--- src/rtl/output_merge_if.sv ---
// Bundle of the merge stage's flit inputs, arbiter request/token channels, output and error flag.
// The master modport is the merge stage; slave is the surrounding router and arbiter.
interface output_merge_if #(
   parameter int WIDTH = 9
);
   logic [WIDTH-1:0] in1_data;
   logic             in1_valid;
   logic             in1_ready;
   logic [WIDTH-1:0] in2_data;
   logic             in2_valid;
   logic             in2_ready;
   logic             arb_r1_valid;
   logic             arb_r1_ready;
   logic             arb_r2_valid;
   logic             arb_r2_ready;
   logic             arb_win_data;
   logic             arb_win_valid;
   logic             arb_win_ready;
   logic [WIDTH-1:0] out_data;
   logic             out_valid;
   logic             out_ready;
   logic             err;

   modport master (
      input  in1_data, in1_valid, in2_data, in2_valid,
      output in1_ready, in2_ready,
      output arb_r1_valid, arb_r2_valid,
      input  arb_r1_ready, arb_r2_ready,
      input  arb_win_data, arb_win_valid,
      output arb_win_ready,
      output out_data, out_valid,
      input  out_ready,
      output err
   );

   modport slave (
      output in1_data, in1_valid, in2_data, in2_valid,
      input  in1_ready, in2_ready,
      input  arb_r1_valid, arb_r2_valid,
      output arb_r1_ready, arb_r2_ready,
      output arb_win_data, arb_win_valid,
      input  arb_win_ready,
      input  out_data, out_valid,
      output out_ready,
      input  err
   );
endinterface

--- src/rtl/output_merge.sv ---
// Merge stage after the two-input arbiter: requests on behalf of two inputs, consumes winner tokens
// and forwards granted flits through a one-entry output register. Define MERGE_PKT_LOCK_EN to hold a grant until a tail flit.
module output_merge #(
   parameter int WIDTH = 9
) (
   input logic            clk,
   input logic            rst,
   output_merge_if.master bus
);
   typedef enum logic [1:0] {
      IDLE     = 2'd0,
      REQ      = 2'd1,
      WAIT_WIN = 2'd2,
      FWD      = 2'd3
   } state_t;

   function automatic logic [1:0] popcount2(input logic [1:0] v);
      return {1'b0, v[0]} + {1'b0, v[1]};
   endfunction

   state_t           state_r, state_s;
   logic [1:0]       mask_r, mask_s;
   logic [1:0]       orig_r, orig_s;
   logic [1:0]       served_r, served_s;
   logic [1:0]       pending_r, pending_s;
   logic             sel_r, sel_s;
   logic             err_r, err_s;
   logic [WIDTH-1:0] out_data_r;
   logic             out_valid_r;

   logic             space_s;
   logic             acc_s;
   logic [WIDTH-1:0] acc_data_s;
   logic             grant_end_s;
   logic             in1_ready_s, in2_ready_s;
   logic             r1_valid_s, r2_valid_s;
   logic             win_ready_s;
   logic             bad_tok_s;

   // Output-register space, selected-input accept and end-of-grant detection.
   always_comb begin
      space_s    = !out_valid_r || bus.out_ready;
      acc_data_s = sel_r ? bus.in2_data : bus.in1_data;
      if (state_r == FWD) begin
         in1_ready_s = !sel_r && space_s;
         in2_ready_s = sel_r && space_s;
      end else begin
         in1_ready_s = 1'b0;
         in2_ready_s = 1'b0;
      end
      acc_s = (bus.in1_valid && in1_ready_s) || (bus.in2_valid && in2_ready_s);
`ifdef MERGE_PKT_LOCK_EN
      grant_end_s = acc_s && acc_data_s[WIDTH-1];
`else
      grant_end_s = acc_s;
`endif
   end

   // Next-state and arbiter-side handshake decode.
   always_comb begin
      state_s     = state_r;
      mask_s      = mask_r;
      orig_s      = orig_r;
      served_s    = served_r;
      pending_s   = pending_r;
      sel_s       = sel_r;
      err_s       = err_r;
      r1_valid_s  = 1'b0;
      r2_valid_s  = 1'b0;
      win_ready_s = 1'b0;
      bad_tok_s   = 1'b0;
      case (state_r)
         IDLE: begin
            if (bus.in1_valid || bus.in2_valid) begin
               mask_s    = {bus.in2_valid, bus.in1_valid};
               orig_s    = {bus.in2_valid, bus.in1_valid};
               served_s  = 2'b00;
               pending_s = popcount2({bus.in2_valid, bus.in1_valid});
               state_s   = REQ;
            end else begin
               state_s = IDLE;
            end
         end
         REQ: begin
            r1_valid_s = mask_r[0];
            r2_valid_s = mask_r[1];
            mask_s = mask_r & ~{r2_valid_s && bus.arb_r2_ready, r1_valid_s && bus.arb_r1_ready};
            if (mask_s == 2'b00) begin
               state_s = WAIT_WIN;
            end else begin
               state_s = REQ;
            end
         end
         WAIT_WIN: begin
            win_ready_s = 1'b1;
            // A token for an input never requested, already served, or with nothing pending is dropped.
            bad_tok_s = !orig_r[bus.arb_win_data] || served_r[bus.arb_win_data] ||
                        (pending_r == 2'd0);
            if (bus.arb_win_valid) begin
               if (bad_tok_s) begin
                  err_s   = 1'b1;
                  state_s = IDLE;
               end else begin
                  sel_s                     = bus.arb_win_data;
                  served_s[bus.arb_win_data] = 1'b1;
                  pending_s                 = pending_r - 2'd1;
                  state_s                   = FWD;
               end
            end else begin
               state_s = WAIT_WIN;
            end
         end
         FWD: begin
            if (grant_end_s) begin
               if (pending_r != 2'd0) begin
                  state_s = WAIT_WIN;
               end else begin
                  state_s = IDLE;
               end
            end else begin
               state_s = FWD;
            end
         end
         default: begin
            state_s = IDLE;
         end
      endcase
   end

   // Control-state registers.
   always_ff @(posedge clk) begin
      if (rst) begin
         state_r   <= IDLE;
         mask_r    <= 2'b00;
         orig_r    <= 2'b00;
         served_r  <= 2'b00;
         pending_r <= 2'd0;
         sel_r     <= 1'b0;
         err_r     <= 1'b0;
      end else begin
         state_r   <= state_s;
         mask_r    <= mask_s;
         orig_r    <= orig_s;
         served_r  <= served_s;
         pending_r <= pending_s;
         sel_r     <= sel_s;
         err_r     <= err_s;
      end
   end

   // One-entry output register; a drain and a load in the same cycle keeps it full.
   always_ff @(posedge clk) begin
      if (rst) begin
         out_data_r  <= {WIDTH{1'b0}};
         out_valid_r <= 1'b0;
      end else if (acc_s) begin
         out_data_r  <= acc_data_s;
         out_valid_r <= 1'b1;
      end else if (bus.out_ready) begin
         out_valid_r <= 1'b0;
      end else begin
         out_valid_r <= out_valid_r;
      end
   end

   assign bus.in1_ready     = in1_ready_s;
   assign bus.in2_ready     = in2_ready_s;
   assign bus.arb_r1_valid  = r1_valid_s;
   assign bus.arb_r2_valid  = r2_valid_s;
   assign bus.arb_win_ready = win_ready_s;
   assign bus.out_data      = out_data_r;
   assign bus.out_valid     = out_valid_r;
   assign bus.err           = err_r;
endmodule

--- src/flat_wrapper.sv ---
// flat-port wrapper written by rule: the top's interface ports become plain ports
module output_merge_flat 
#(
   parameter int WIDTH = 9
)
  (clk, rst, bus_in1_data, bus_in1_valid, bus_in2_data, bus_in2_valid, bus_in1_ready, bus_in2_ready, bus_arb_r1_valid, bus_arb_r2_valid, bus_arb_r1_ready, bus_arb_r2_ready, bus_arb_win_data, bus_arb_win_valid, bus_arb_win_ready, bus_out_data, bus_out_valid, bus_out_ready, bus_err);
  output_merge_if #(.WIDTH(WIDTH)) bus_i ();
  input logic clk;
  input logic rst;
  input wire logic [$bits(bus_i.in1_data)-1:0] bus_in1_data;
  input wire logic [$bits(bus_i.in1_valid)-1:0] bus_in1_valid;
  input wire logic [$bits(bus_i.in2_data)-1:0] bus_in2_data;
  input wire logic [$bits(bus_i.in2_valid)-1:0] bus_in2_valid;
  output wire logic [$bits(bus_i.in1_ready)-1:0] bus_in1_ready;
  output wire logic [$bits(bus_i.in2_ready)-1:0] bus_in2_ready;
  output wire logic [$bits(bus_i.arb_r1_valid)-1:0] bus_arb_r1_valid;
  output wire logic [$bits(bus_i.arb_r2_valid)-1:0] bus_arb_r2_valid;
  input wire logic [$bits(bus_i.arb_r1_ready)-1:0] bus_arb_r1_ready;
  input wire logic [$bits(bus_i.arb_r2_ready)-1:0] bus_arb_r2_ready;
  input wire logic [$bits(bus_i.arb_win_data)-1:0] bus_arb_win_data;
  input wire logic [$bits(bus_i.arb_win_valid)-1:0] bus_arb_win_valid;
  output wire logic [$bits(bus_i.arb_win_ready)-1:0] bus_arb_win_ready;
  output wire logic [$bits(bus_i.out_data)-1:0] bus_out_data;
  output wire logic [$bits(bus_i.out_valid)-1:0] bus_out_valid;
  input wire logic [$bits(bus_i.out_ready)-1:0] bus_out_ready;
  output wire logic [$bits(bus_i.err)-1:0] bus_err;
  assign bus_i.in1_data = bus_in1_data;
  assign bus_i.in1_valid = bus_in1_valid;
  assign bus_i.in2_data = bus_in2_data;
  assign bus_i.in2_valid = bus_in2_valid;
  assign bus_in1_ready = bus_i.in1_ready;
  assign bus_in2_ready = bus_i.in2_ready;
  assign bus_arb_r1_valid = bus_i.arb_r1_valid;
  assign bus_arb_r2_valid = bus_i.arb_r2_valid;
  assign bus_i.arb_r1_ready = bus_arb_r1_ready;
  assign bus_i.arb_r2_ready = bus_arb_r2_ready;
  assign bus_i.arb_win_data = bus_arb_win_data;
  assign bus_i.arb_win_valid = bus_arb_win_valid;
  assign bus_arb_win_ready = bus_i.arb_win_ready;
  assign bus_out_data = bus_i.out_data;
  assign bus_out_valid = bus_i.out_valid;
  assign bus_i.out_ready = bus_out_ready;
  assign bus_err = bus_i.err;
  output_merge #(.WIDTH(WIDTH)) u_core (.clk(clk), .rst(rst), .bus(bus_i));
endmodule
--- config.mk ---
export PLATFORM = ihp-sg13g2
export DESIGN_NAME = output_merge_flat
export DESIGN_NICKNAME = d
export VERILOG_FILES = /design/src/rtl/output_merge_if.sv /design/src/rtl/output_merge.sv /design/src/flat_wrapper.sv
export SDC_FILE = /design/constraint.sdc
export NUM_CORES = 1
export LEC_CHECK = 0
export BUFFER_PORTS_ARGS = -buffer_cell sg13g2_buf_2
export CORE_MARGIN = 22
export CORE_UTILIZATION = 55
export DETAILED_ROUTE_END_ITERATION = 16
export HOLD_SLACK_MARGIN = 0.15
export PLACE_DENSITY = 0.86
export REMOVE_ABC_BUFFERS = 1
export SYNTH_ARGS = -nofsm -noshare
export SYNTH_HDL_FRONTEND = slang
export SYNTH_SLANG_ARGS = --single-unit
--- constraint.sdc ---
create_clock -name clk -period 2.28 [get_ports clk]
set_input_delay 0.57 -clock clk [delete_from_list [all_inputs] [get_ports clk]]
set_output_delay 0.57 -clock clk [all_outputs]
set_load 0.01 [all_outputs]
==> metrics.csv, run 1 <==
metric,value,unit
syn_area,2230,um2
drc,0,
clock_latency,0.20,ns
grt_max_degree,9,
fin_tns_setup,0,ns
cts_buffer_depth,2,
final.period_utilization,0.675,
path_buf_inv,2,
num_vias,1176,
cts_sinks,22,
grt_use_metal2,0.160,
r2r-end,u_core.bus.out_data[5],
crit_slowest_cell,nor2b_1,
diodes,0,
worstPathArrival,0.97,ns
die_y,108,um
ys_warn_count,1,
dr.pass1.iters,4,
die_x,108,um
holdPathStages,2,
post-place-ws,0.736,ns
synth_cell_types,26,
worstReg2RegStart,u_core.state_r[1],
setup_viol,0,
cts_setup_buffers,0,
power_density,283,nW/um2
rows,16,
grt_pass1_vias,1173,
end_kind,output pin,
rsz0062_at_grt,no,
fmax,0.650,GHz
cp_max_fo,8,
ys.flop_type,dfrbpq_1,
criticalPathCategory,register to output pin,
grt_pass1_wl,7.12,mm
hp-start,u_core.served_r[1],
routed_wl,4.64,mm
regToRegSetupSlack,1.09,ns
coreArea,3830,um2
layout.nets,252,
htree_num_levels,2,
use_metal4,0,
syn_area_per_cell,14.8,um2
cts-resized-gates,0,
io_buffers,42,
grt.busiest_layer,Metal2,
antenna_found_initial,0,
hp-class,register to register,
gr-total-overflow,0,
fin_crit,1.54,ns
status,finished clean,
p_leak,76.0,nW
cts_tree,done,
clk_pin_slew,0.07,ns
slew_headroom,0.919,
place.gp.congestion,0.498,
dieArea,11600,um2
fin_skew,0.00753,ns
drtIter0Drc,76,
ys_seq_elements,22,
holdPathEnd,u_core.served_r[1],
start_util,0.582,
max_cap_violations,0,
yosysSeqAreaShare,0.483,
wl_per_cell,20.6,um
numCtsBuffers,5,
grt_usage,0.0585,
drv_fanout,0,
utilization,0.743,
globalRoutemetal3Util,0.0841,
setup_ws,0.741,ns
layout-drive-gt1-share,0.231,
clockRootBuffer,buf_2,
ant_nets,0,
vias_per_cell,5.23,
syn_inst,151,
finalMaxSlewViolations,0,
cts_hold_buf,0,
cp_slowest_stage_delay,0.21,ns
ir_drop,2.58,mV
crit_family,simple AND/OR/NAND/NOR gates,
reg2reg_depth,7,
ios,43,
cp-start-kind,register,
tap-cell-count,0,
hpwl,3.88,mm
worstMarginPinSlew,0.203,ns
area_growth,27.6,%
cp_data_required_time,1.71,ns
crit_chain,buf_1 > nor2b_1 > and2_1 > buf_2,
finalHoldViolations,0,
[routing by layer]
layer / vias to the layer above / share of wire / routed length, um
Metal2: 505 / 0.58 / 2680
Metal1: 650 / - / -
Metal5: - / 0 / 0
Metal4: 0 / 0.023 / 106
Metal3: 21 / 0.40 / 1860
[report_power, final]
| group | internal [mW] | switching [mW] | total [mW] |
|---|---|---|---|
| sequential | 0.549 | 0.0102 | 0.559 |
| combinational | 0.0527 | 0.0647 | 0.117 |
| clock | 0.0465 | 0.0841 | 0.131 |
[final cells by class]
cell class                 count  area (um2)
inverter                       6        38.1
tie                           22         160
clock buffer                   5        45.4
fill                         189         983
multi-input combinational    116        1060
clock inverter                 2        10.9
timing repair buffer          52         454
sequential                    22        1080
[placed cells by master (no fill, tap or decap), drive strengths merged, types with 2 or more instances in the layout]
| master | instances |
|---|---|
| a21oi | 26 |
| a221oi | 3 |
| a22oi | 2 |
| and2 | 5 |
| buf | 57 |
| dfrbpq | 22 |
| inv | 8 |
| mux2 | 2 |
| nand2 | 11 |
| nand2b | 7 |
| nand3 | 2 |
| nor2 | 24 |
| nor2b | 16 |
| nor3 | 5 |
| o21ai | 8 |
| tiehi | 22 |
[flip-flops by register name (all words and copies together), names as in the netlist]
| signal | count |
|---|---|
| u_core.pending_r | 2 |
| u_core.mask_r | 2 |
| u_core.bus.err | 1 |
| u_core.orig_r | 2 |
| u_core.bus.out_data | 9 |
| u_core.sel_r | 1 |
| u_core.served_r | 2 |
| u_core.bus.out_valid | 1 |
| u_core.state_r | 2 |
[worst max path at each step]
stage / slack (ns) / from / cells after the start / endpoint
2_1_floorplan: 0.68 / bus_out_ready / 5 / u_core.state_r[0]
3_3_place_gp: 0.77 / bus_in1_valid / 8 / u_core.bus.out_data[5]
3_5_place_dp: 0.74 / bus_in1_valid / 8 / u_core.bus.out_data[5]
4_1_cts: 0.73 / u_core.state_r[0] / 4 / bus_arb_r2_valid
5_1_grt: 0.65 / u_core.state_r[0] / 4 / bus_arb_r2_valid
6_report: 0.74 / u_core.state_r[0] / 4 / bus_arb_r1_valid
[metrics by stage]
| step | cells | instance area (um2) | hold WS (ns) | total power [mW] |
|---|---|---|---|---|
| after floorplan | 166 | 2340 | 0.264 | 0.639 |
| after CTS | 225 | 2850 | 0.302 | 0.809 |
| final | 225 | 2850 | 0.304 | 0.807 |
| after global routing | 225 | 2850 | 0.325 | 0.839 |
| after global placement | 218 | 2790 | 0.277 | 0.680 |
| after detailed placement | 218 | 2790 | 0.284 | 0.684 |
[synthesized netlist by cell type (all sizes together) (3+ instances only)]
master,count,area (um2)
nor3,5,59.9
o21ai,8,72.6
nand2,11,79.8
dfrbpq,22,1080
inv,6,38.1
and2,5,47.2
nand2b,7,68.9
nor2b,16,145
nor2,24,174
a221oi,3,43.5
buf,6,45.4
a21oi,26,236
[logic make-up (layout without fill, tap and decap cells)]
kind of cell / count (synthesis) / in the layout / synth area share
xor gates and xnor gates: 1 / 1 / 0.00650
muxes: 2 / 2 / 0.0163
other: 1 / 22 / 0.00325
buffers and inverters: 12 / 65 / 0.0374
and+or+nand+nor: 73 / 73 / 0.280
AOI/OAI and AO/OA: 40 / 40 / 0.173
DFF: 22 / 22 / 0.483
[worst register-to-register path, delay by kind of cell, from the launching register on]
family	cells	stage delay (ns)
compound gates	1	0.04
buf+inv	2	0.30
flops	1	0.27
simple gates	4	0.46
(Power assumes the default switching activity.)
==> inputs of run 2 (changes only) <==
--- a/config.mk
+++ b/config.mk
@@ -7,10 +7,10 @@
 export LEC_CHECK = 0
 export BUFFER_PORTS_ARGS = -buffer_cell sg13g2_buf_2
 export CORE_MARGIN = 22
-export CORE_UTILIZATION = 55
+export CORE_UTILIZATION = 46
 export DETAILED_ROUTE_END_ITERATION = 16
 export HOLD_SLACK_MARGIN = 0.15
-export PLACE_DENSITY = 0.86
+export PLACE_DENSITY = 0.76
 export REMOVE_ABC_BUFFERS = 1
 export SYNTH_ARGS = -nofsm -noshare
 export SYNTH_HDL_FRONTEND = slang
==> constraint.sdc (replaced) <==
create_clock -name clk -period 1.4 [get_ports clk]
set_input_delay 0.35 -clock clk [delete_from_list [all_inputs] [get_ports clk]]
set_output_delay 0.35 -clock clk [all_outputs]
set_load 0.01 [all_outputs]
==> run 2 against run 1 <==
  * Power rose by 64%
  * Wire length rose by 2.1%
  * Design area rose by 0.45%
  * Critical path depth did not move
  * Die area up 11%
  * Critical endpoint unchanged
  * Largest power group unchanged
==> metrics.csv, run 2 (synthesized netlist as in run 1, its figures left out) <==
metric,value,unit,change
antenna_found_initial,0,,unchanged
finalHoldViolations,0,,unchanged
num_vias,1197,,+1.8%
fmax,0.773,GHz,
cp_data_required_time,1.05,ns,-0.66 ns
dr.pass1.iters,4,,unchanged
diodes,0,,unchanged
grt_pass1_vias,1206,,+2.8%
fin_skew,0.00550,ns,-0.00203 ns
grt_usage,0.0533,,-0.00521
fin_area,2860,um2,+0.45%
clockRootBuffer,buf_2,,
criticalPathCategory,register to output pin,,
post-place-ws,0.154,ns,-0.582 ns
power_density,461,nW/um2,+63%
tap-cell-count,0,,unchanged
final.period_utilization,0.924,,
ios,43,,unchanged
layout.nets,253,,+0.40%
nFillCells,274,,+45%
worstPathArrival,0.94,ns,-0.03 ns
routed_wl,4.74,mm,+2.1%
cts-resized-gates,0,,unchanged
place.gp.congestion,0.550,,+11%
max_cap_violations,0,,unchanged
coreArea,4700,um2,+23%
placed_area,2800,um2,+0.32%
slew_headroom,0.918,,about the same
setup_ws,0.106,ns,-0.635 ns
cts_tree,done,,
die_y,114,um,+5.5%
status,finished clean,,
area_growth,28.2,%,
hp-class,input pin to register,,
dieArea,12900,um2,+11%
clock_latency,0.21,ns,about the same
drc,0,,unchanged
setup_viol,0,,unchanged
worstMarginPinSlew,0.205,ns,+0.00194 ns
p_leak,125,nW,+64%
htree_num_levels,2,,unchanged
drv_fanout,0,,unchanged
gr-total-overflow,0,,unchanged
cts_buffer_depth,2,,unchanged
die_x,114,um,+5.5%
final_common_cell,buf_2,,
combPwrFrac,0.143,,-0.002
final_cell_mix,"buf_2 (48), a21oi_1 (26), nor2_1 (24)",,
end_kind,output pin,,
cp_max_fo,6,,-2
layout-drive-gt1-share,0.239,,+0.00783
whs,0.284,ns,-0.0199 ns
ir_drop,5.04,mV,+96%
drtIter0Drc,57,,-25%
cp-start-kind,register,,
seqPwrFrac,0.693,,about the same
clk_pin_slew,0.07,ns,about the same
intPower,1.06,mW,+63%
hpwl,4.01,mm,+3.4%
swShare,0.199,,+0.00219
cts_sinks,22,,unchanged
start_util,0.475,,-0.108
largest_reg_flops,9,,unchanged
switching_power,0.263,mW,+65%
rows,18,,+2
ant_nets,0,,unchanged
fin_crit,1.29,ns,
numCtsBuffers,5,,unchanged
finalMaxSlewViolations,0,,unchanged
cts_hold_buf,0,,unchanged
cts_setup_buffers,0,,unchanged
vias_per_cell,5.30,,+1.3%
rsz0062_at_grt,no,,
grt_max_degree,9,,unchanged
io_buffers,42,,unchanged
wl_per_cell,21.0,um,+1.7%
power.share.clock,0.165,,+0.003
grt_pass1_wl,7.33,mm,+2.9%
## run 2: cell count changes in the layout (fill, tap and decap cells not counted)
| cell | change |
|---|---|
| buf_2 | +1 |
| nor2b_1 | -1 |
| nor2b_2 | +1 |
## run 2: per-layer routing
metal   track usage  vias to the layer above  routed length [um]
Metal1            -                      657                   -
Metal4            0                        0                  97
Metal5            0                        -                   0
Metal3       0.0841                       30                2070
Metal2        0.136                      510                2580
## run 2: final timing paths
| path | endpoint | slack [ns] | cells after the start | start |
|---|---|---|---|---|
| min reg2reg | u_core.served_r[1] | 0.30 | 2 | u_core.served_r[1] |
| max reg2reg | u_core.bus.out_data[4] | 0.24 | 7 | u_core.state_r[1] |
| max | bus_arb_r1_valid | 0.11 | 4 | u_core.state_r[0] |
| min | u_core.bus.out_data[3] | 0.28 | 2 | rst |
## run 2: cell type report
cell class,instances,area (um2),area share
Tie cell,22,160,0.0558
Timing Repair Buffer,53,463,0.162
Multi-Input combinational cell,116,1070,0.373
Inverter,6,38.1,0.0133
Clock buffer,5,45.4,0.0159
Clock inverter,2,10.9,0.00380
Sequential cell,22,1080,0.377
## run 2: power groups by stage
stage          combinational (mW)  clock (mW)  sequential, mW
4_1_cts                     0.186       0.225           0.912
3_3_place_gp                0.181           0           0.929
6_report                    0.189       0.217           0.914
3_5_place_dp                0.185           0           0.930
2_1_floorplan               0.115           0           0.926
5_1_grt                     0.211       0.252           0.914
## run 2: metrics by stage
step           utilization  TNS, ns  power (mW)  cells
2_1_floorplan            -  -0.0512        1.04    166
3_3_place_gp         0.596        0        1.11    219
3_5_place_dp         0.596        0        1.11    219
4_1_cts              0.608        0        1.32    226
5_1_grt              0.608        0        1.38    226
6_report             0.608        0        1.32    226
## run 2: worst max-delay path: stages, from the launching register on
cell	delay (ns)
dfrbpq_1	0.25
buf_1	0.13
nor2b_2	0.16
and2_1	0.11
buf_2	0.08
==> inputs of run 3 (changes only) <==
--- a/config.mk
+++ b/config.mk
@@ -7,10 +7,10 @@
 export LEC_CHECK = 0
 export BUFFER_PORTS_ARGS = -buffer_cell sg13g2_buf_2
 export CORE_MARGIN = 22
-export CORE_UTILIZATION = 46
+export CORE_UTILIZATION = 37
+export CTS_CLUSTER_DIAMETER = 120
 export DETAILED_ROUTE_END_ITERATION = 16
 export HOLD_SLACK_MARGIN = 0.15
-export PLACE_DENSITY = 0.76
 export REMOVE_ABC_BUFFERS = 1
 export SYNTH_ARGS = -nofsm -noshare
 export SYNTH_HDL_FRONTEND = slang
==> run 3 against run 2 <==
  * Setup slack gained 0.12 ns
  * Wire length shrank 7.6%
  * Register-to-register slack gained 0.06 ns
  * Sequential share of layout area shrank 0.31 points
  * Combinational power shrank 3%
  * Largest cell class unchanged
  * Maximum frequency grew 11%
  * Critical path depth shrank 1
  * Cell count is the same
  * Clock-buffer cell count is the same
==> metrics.csv, run 3 (synthesized netlist as in run 1, its figures left out) <==
metric,value,unit,change
status,finished clean,,
grt_usage,0.0429,,-0.0104
power_density,477,nW/um2,+3.5%
nFillCells,366,,+34%
cp-start-kind,register,,
grt_pass1_wl,7.02,mm,-4.2%
layout.cells.non_filler,226,,unchanged
antenna_found_initial,0,,unchanged
grt.busiest_layer,Metal2,,
gr-total-overflow,0,,unchanged
switching_power,0.255,mW,-3.1%
cts_tree,done,,
ir_drop,5.34,mV,+5.9%
die_y,122,um,+7.0%
cts_buffer_depth,2,,unchanged
cts_hold_buf,0,,unchanged
htree_num_levels,2,,unchanged
drtIter0Drc,30,,-47%
placed_area,2800,um2,unchanged
clockRootBuffer,buf_4,,
finalHoldViolations,0,,unchanged
setup_viol,0,,unchanged
criticalPathCategory,register to output pin,,
wl_per_cell,19.4,um,-7.6%
clk_pin_slew,0.04,ns,-0.03 ns
dp.cells,219,,unchanged
intPower,1.12,mW,+6.1%
finalMaxSlewViolations,0,,unchanged
cts_sinks,22,,unchanged
rows,20,,+2
fin_crit,1.17,ns,-0.124 ns
diodes,0,,unchanged
grt_max_degree,9,,unchanged
path_buf_inv,1,,-1
grt_pass1_vias,1195,,-0.91%
die_x,122,um,+7.0%
clock_latency,0.19,ns,-0.02 ns
fin_area,2880,um2,+0.82%
largest_reg_flops,9,,unchanged
hpwl,3.66,mm,-8.7%
routed_wl,4.38,mm,-7.6%
swShare,0.185,,-0.0141
numCtsBuffers,5,,unchanged
hp-class,register to register,,
seqPwrFrac,0.667,,-0.026
drc,0,,unchanged
cts-resized-gates,0,,unchanged
ios,43,,unchanged
ant_nets,0,,unchanged
whs,0.290,ns,+0.00597 ns
crit_slowest_cell,dfrbpq_1,,
grt_use_metal2,0.0976,,-0.0384
final_cell_mix,"buf_2 (43), a21oi_1 (26), nor2_1 (24)",,
max_cap_violations,0,,unchanged
vias_per_cell,4.95,,-6.6%
end_kind,output pin,,
num_vias,1118,,-6.6%
utilization,0.494,,-0.115
rsz0062_at_grt,no,,
crit_chain,and2_2 > and3_1 > buf_2,,
coreArea,5840,um2,+24%
start_util,0.382,,-0.0925
dr.pass1.iters,4,,unchanged
worstMarginPinSlew,0.201,ns,-0.00417 ns
fmax,0.855,GHz,+11%
worstPathArrival,0.82,ns,-0.12 ns
io_buffers,42,,unchanged
layout-drive-gt1-share,0.235,,-0.00442
power.share.clock,0.199,,+0.034
combPwrFrac,0.134,,-0.009
final_common_cell,buf_2,,
use_metal4,0,,unchanged
fin_skew,0.00303,ns,-0.00247 ns
cp_data_required_time,1.05,ns,about the same
layout.nets,253,,unchanged
crit_family,simple AND/OR/NAND/NOR gates,,
tap-cell-count,0,,unchanged
dieArea,14800,um2,+15%
area_growth,29.3,%,
cts_setup_buffers,0,,unchanged
cp_max_fo,7,,+1
slew_headroom,0.920,,+0.00167
drv_fanout,0,,unchanged
cp_slowest_stage_delay,0.26,ns,about the same
regToRegSetupSlack,0.30,ns,+0.06 ns
globalRoutemetal3Util,0.0765,,-0.00761
place.gp.congestion,0.511,,-7.1%
final.period_utilization,0.836,,-0.0883
p_leak,194,nW,+55%
[run 3: area by class of cell]
type | instances | area (um2) | area share
clock inverter | 2 | 10.9 | 0.00377
sequential | 22 | 1080 | 0.374
tie | 22 | 160 | 0.0553
clock buffer | 5 | 72.6 | 0.0252
multi-input combinational | 116 | 1060 | 0.369
inverter | 6 | 38.1 | 0.0132
timing repair buffer | 53 | 463 | 0.160
[run 3: path summary, 6_finish.rpt]
path                       from                endpoint  depth (start not counted)
max           u_core.state_r[1]           bus_in2_ready                          3
min          u_core.served_r[1]      u_core.served_r[1]                          2
max reg2reg        u_core.sel_r  u_core.bus.out_data[3]                          7
min reg2reg  u_core.served_r[1]      u_core.served_r[1]                          2
[run 3: stage by stage]
| step | setup WS, ns | TNS (ns) | total power, mW |
|---|---|---|---|
| 6_report | 0.230 | 0 | 1.38 |
| 5_1_grt | 0.135 | 0 | 1.44 |
| 4_1_cts | 0.209 | 0 | 1.39 |
| 3_5_place_dp | 0.160 | 0 | 1.11 |
| 3_3_place_gp | 0.210 | 0 | 1.11 |
| 2_1_floorplan | -0.0512 | -0.0512 | 1.04 |
[run 3: metal layers]
metal / share of wire / wire, um
Metal5: 0 / 0
Metal4: 0.0059 / 26
Metal3: 0.50 / 2200
Metal2: 0.49 / 2150
[run 3: power groups by stage]
| stage | Clock (mW) | Combinational (mW) | Sequential, mW |
|---|---|---|---|
| floorplan | 0 | 0.115 | 0.926 |
| global placement | 0 | 0.184 | 0.930 |
| detailed placement | 0 | 0.184 | 0.930 |
| CTS | 0.287 | 0.185 | 0.919 |
| global route | 0.307 | 0.207 | 0.921 |
| finish | 0.274 | 0.184 | 0.918 |
[run 3: worst min-delay path: stages (launching register included)]
cell      delay (ns)
dfrbpq_1        0.18
a21oi_1         0.05
nor3_1          0.03
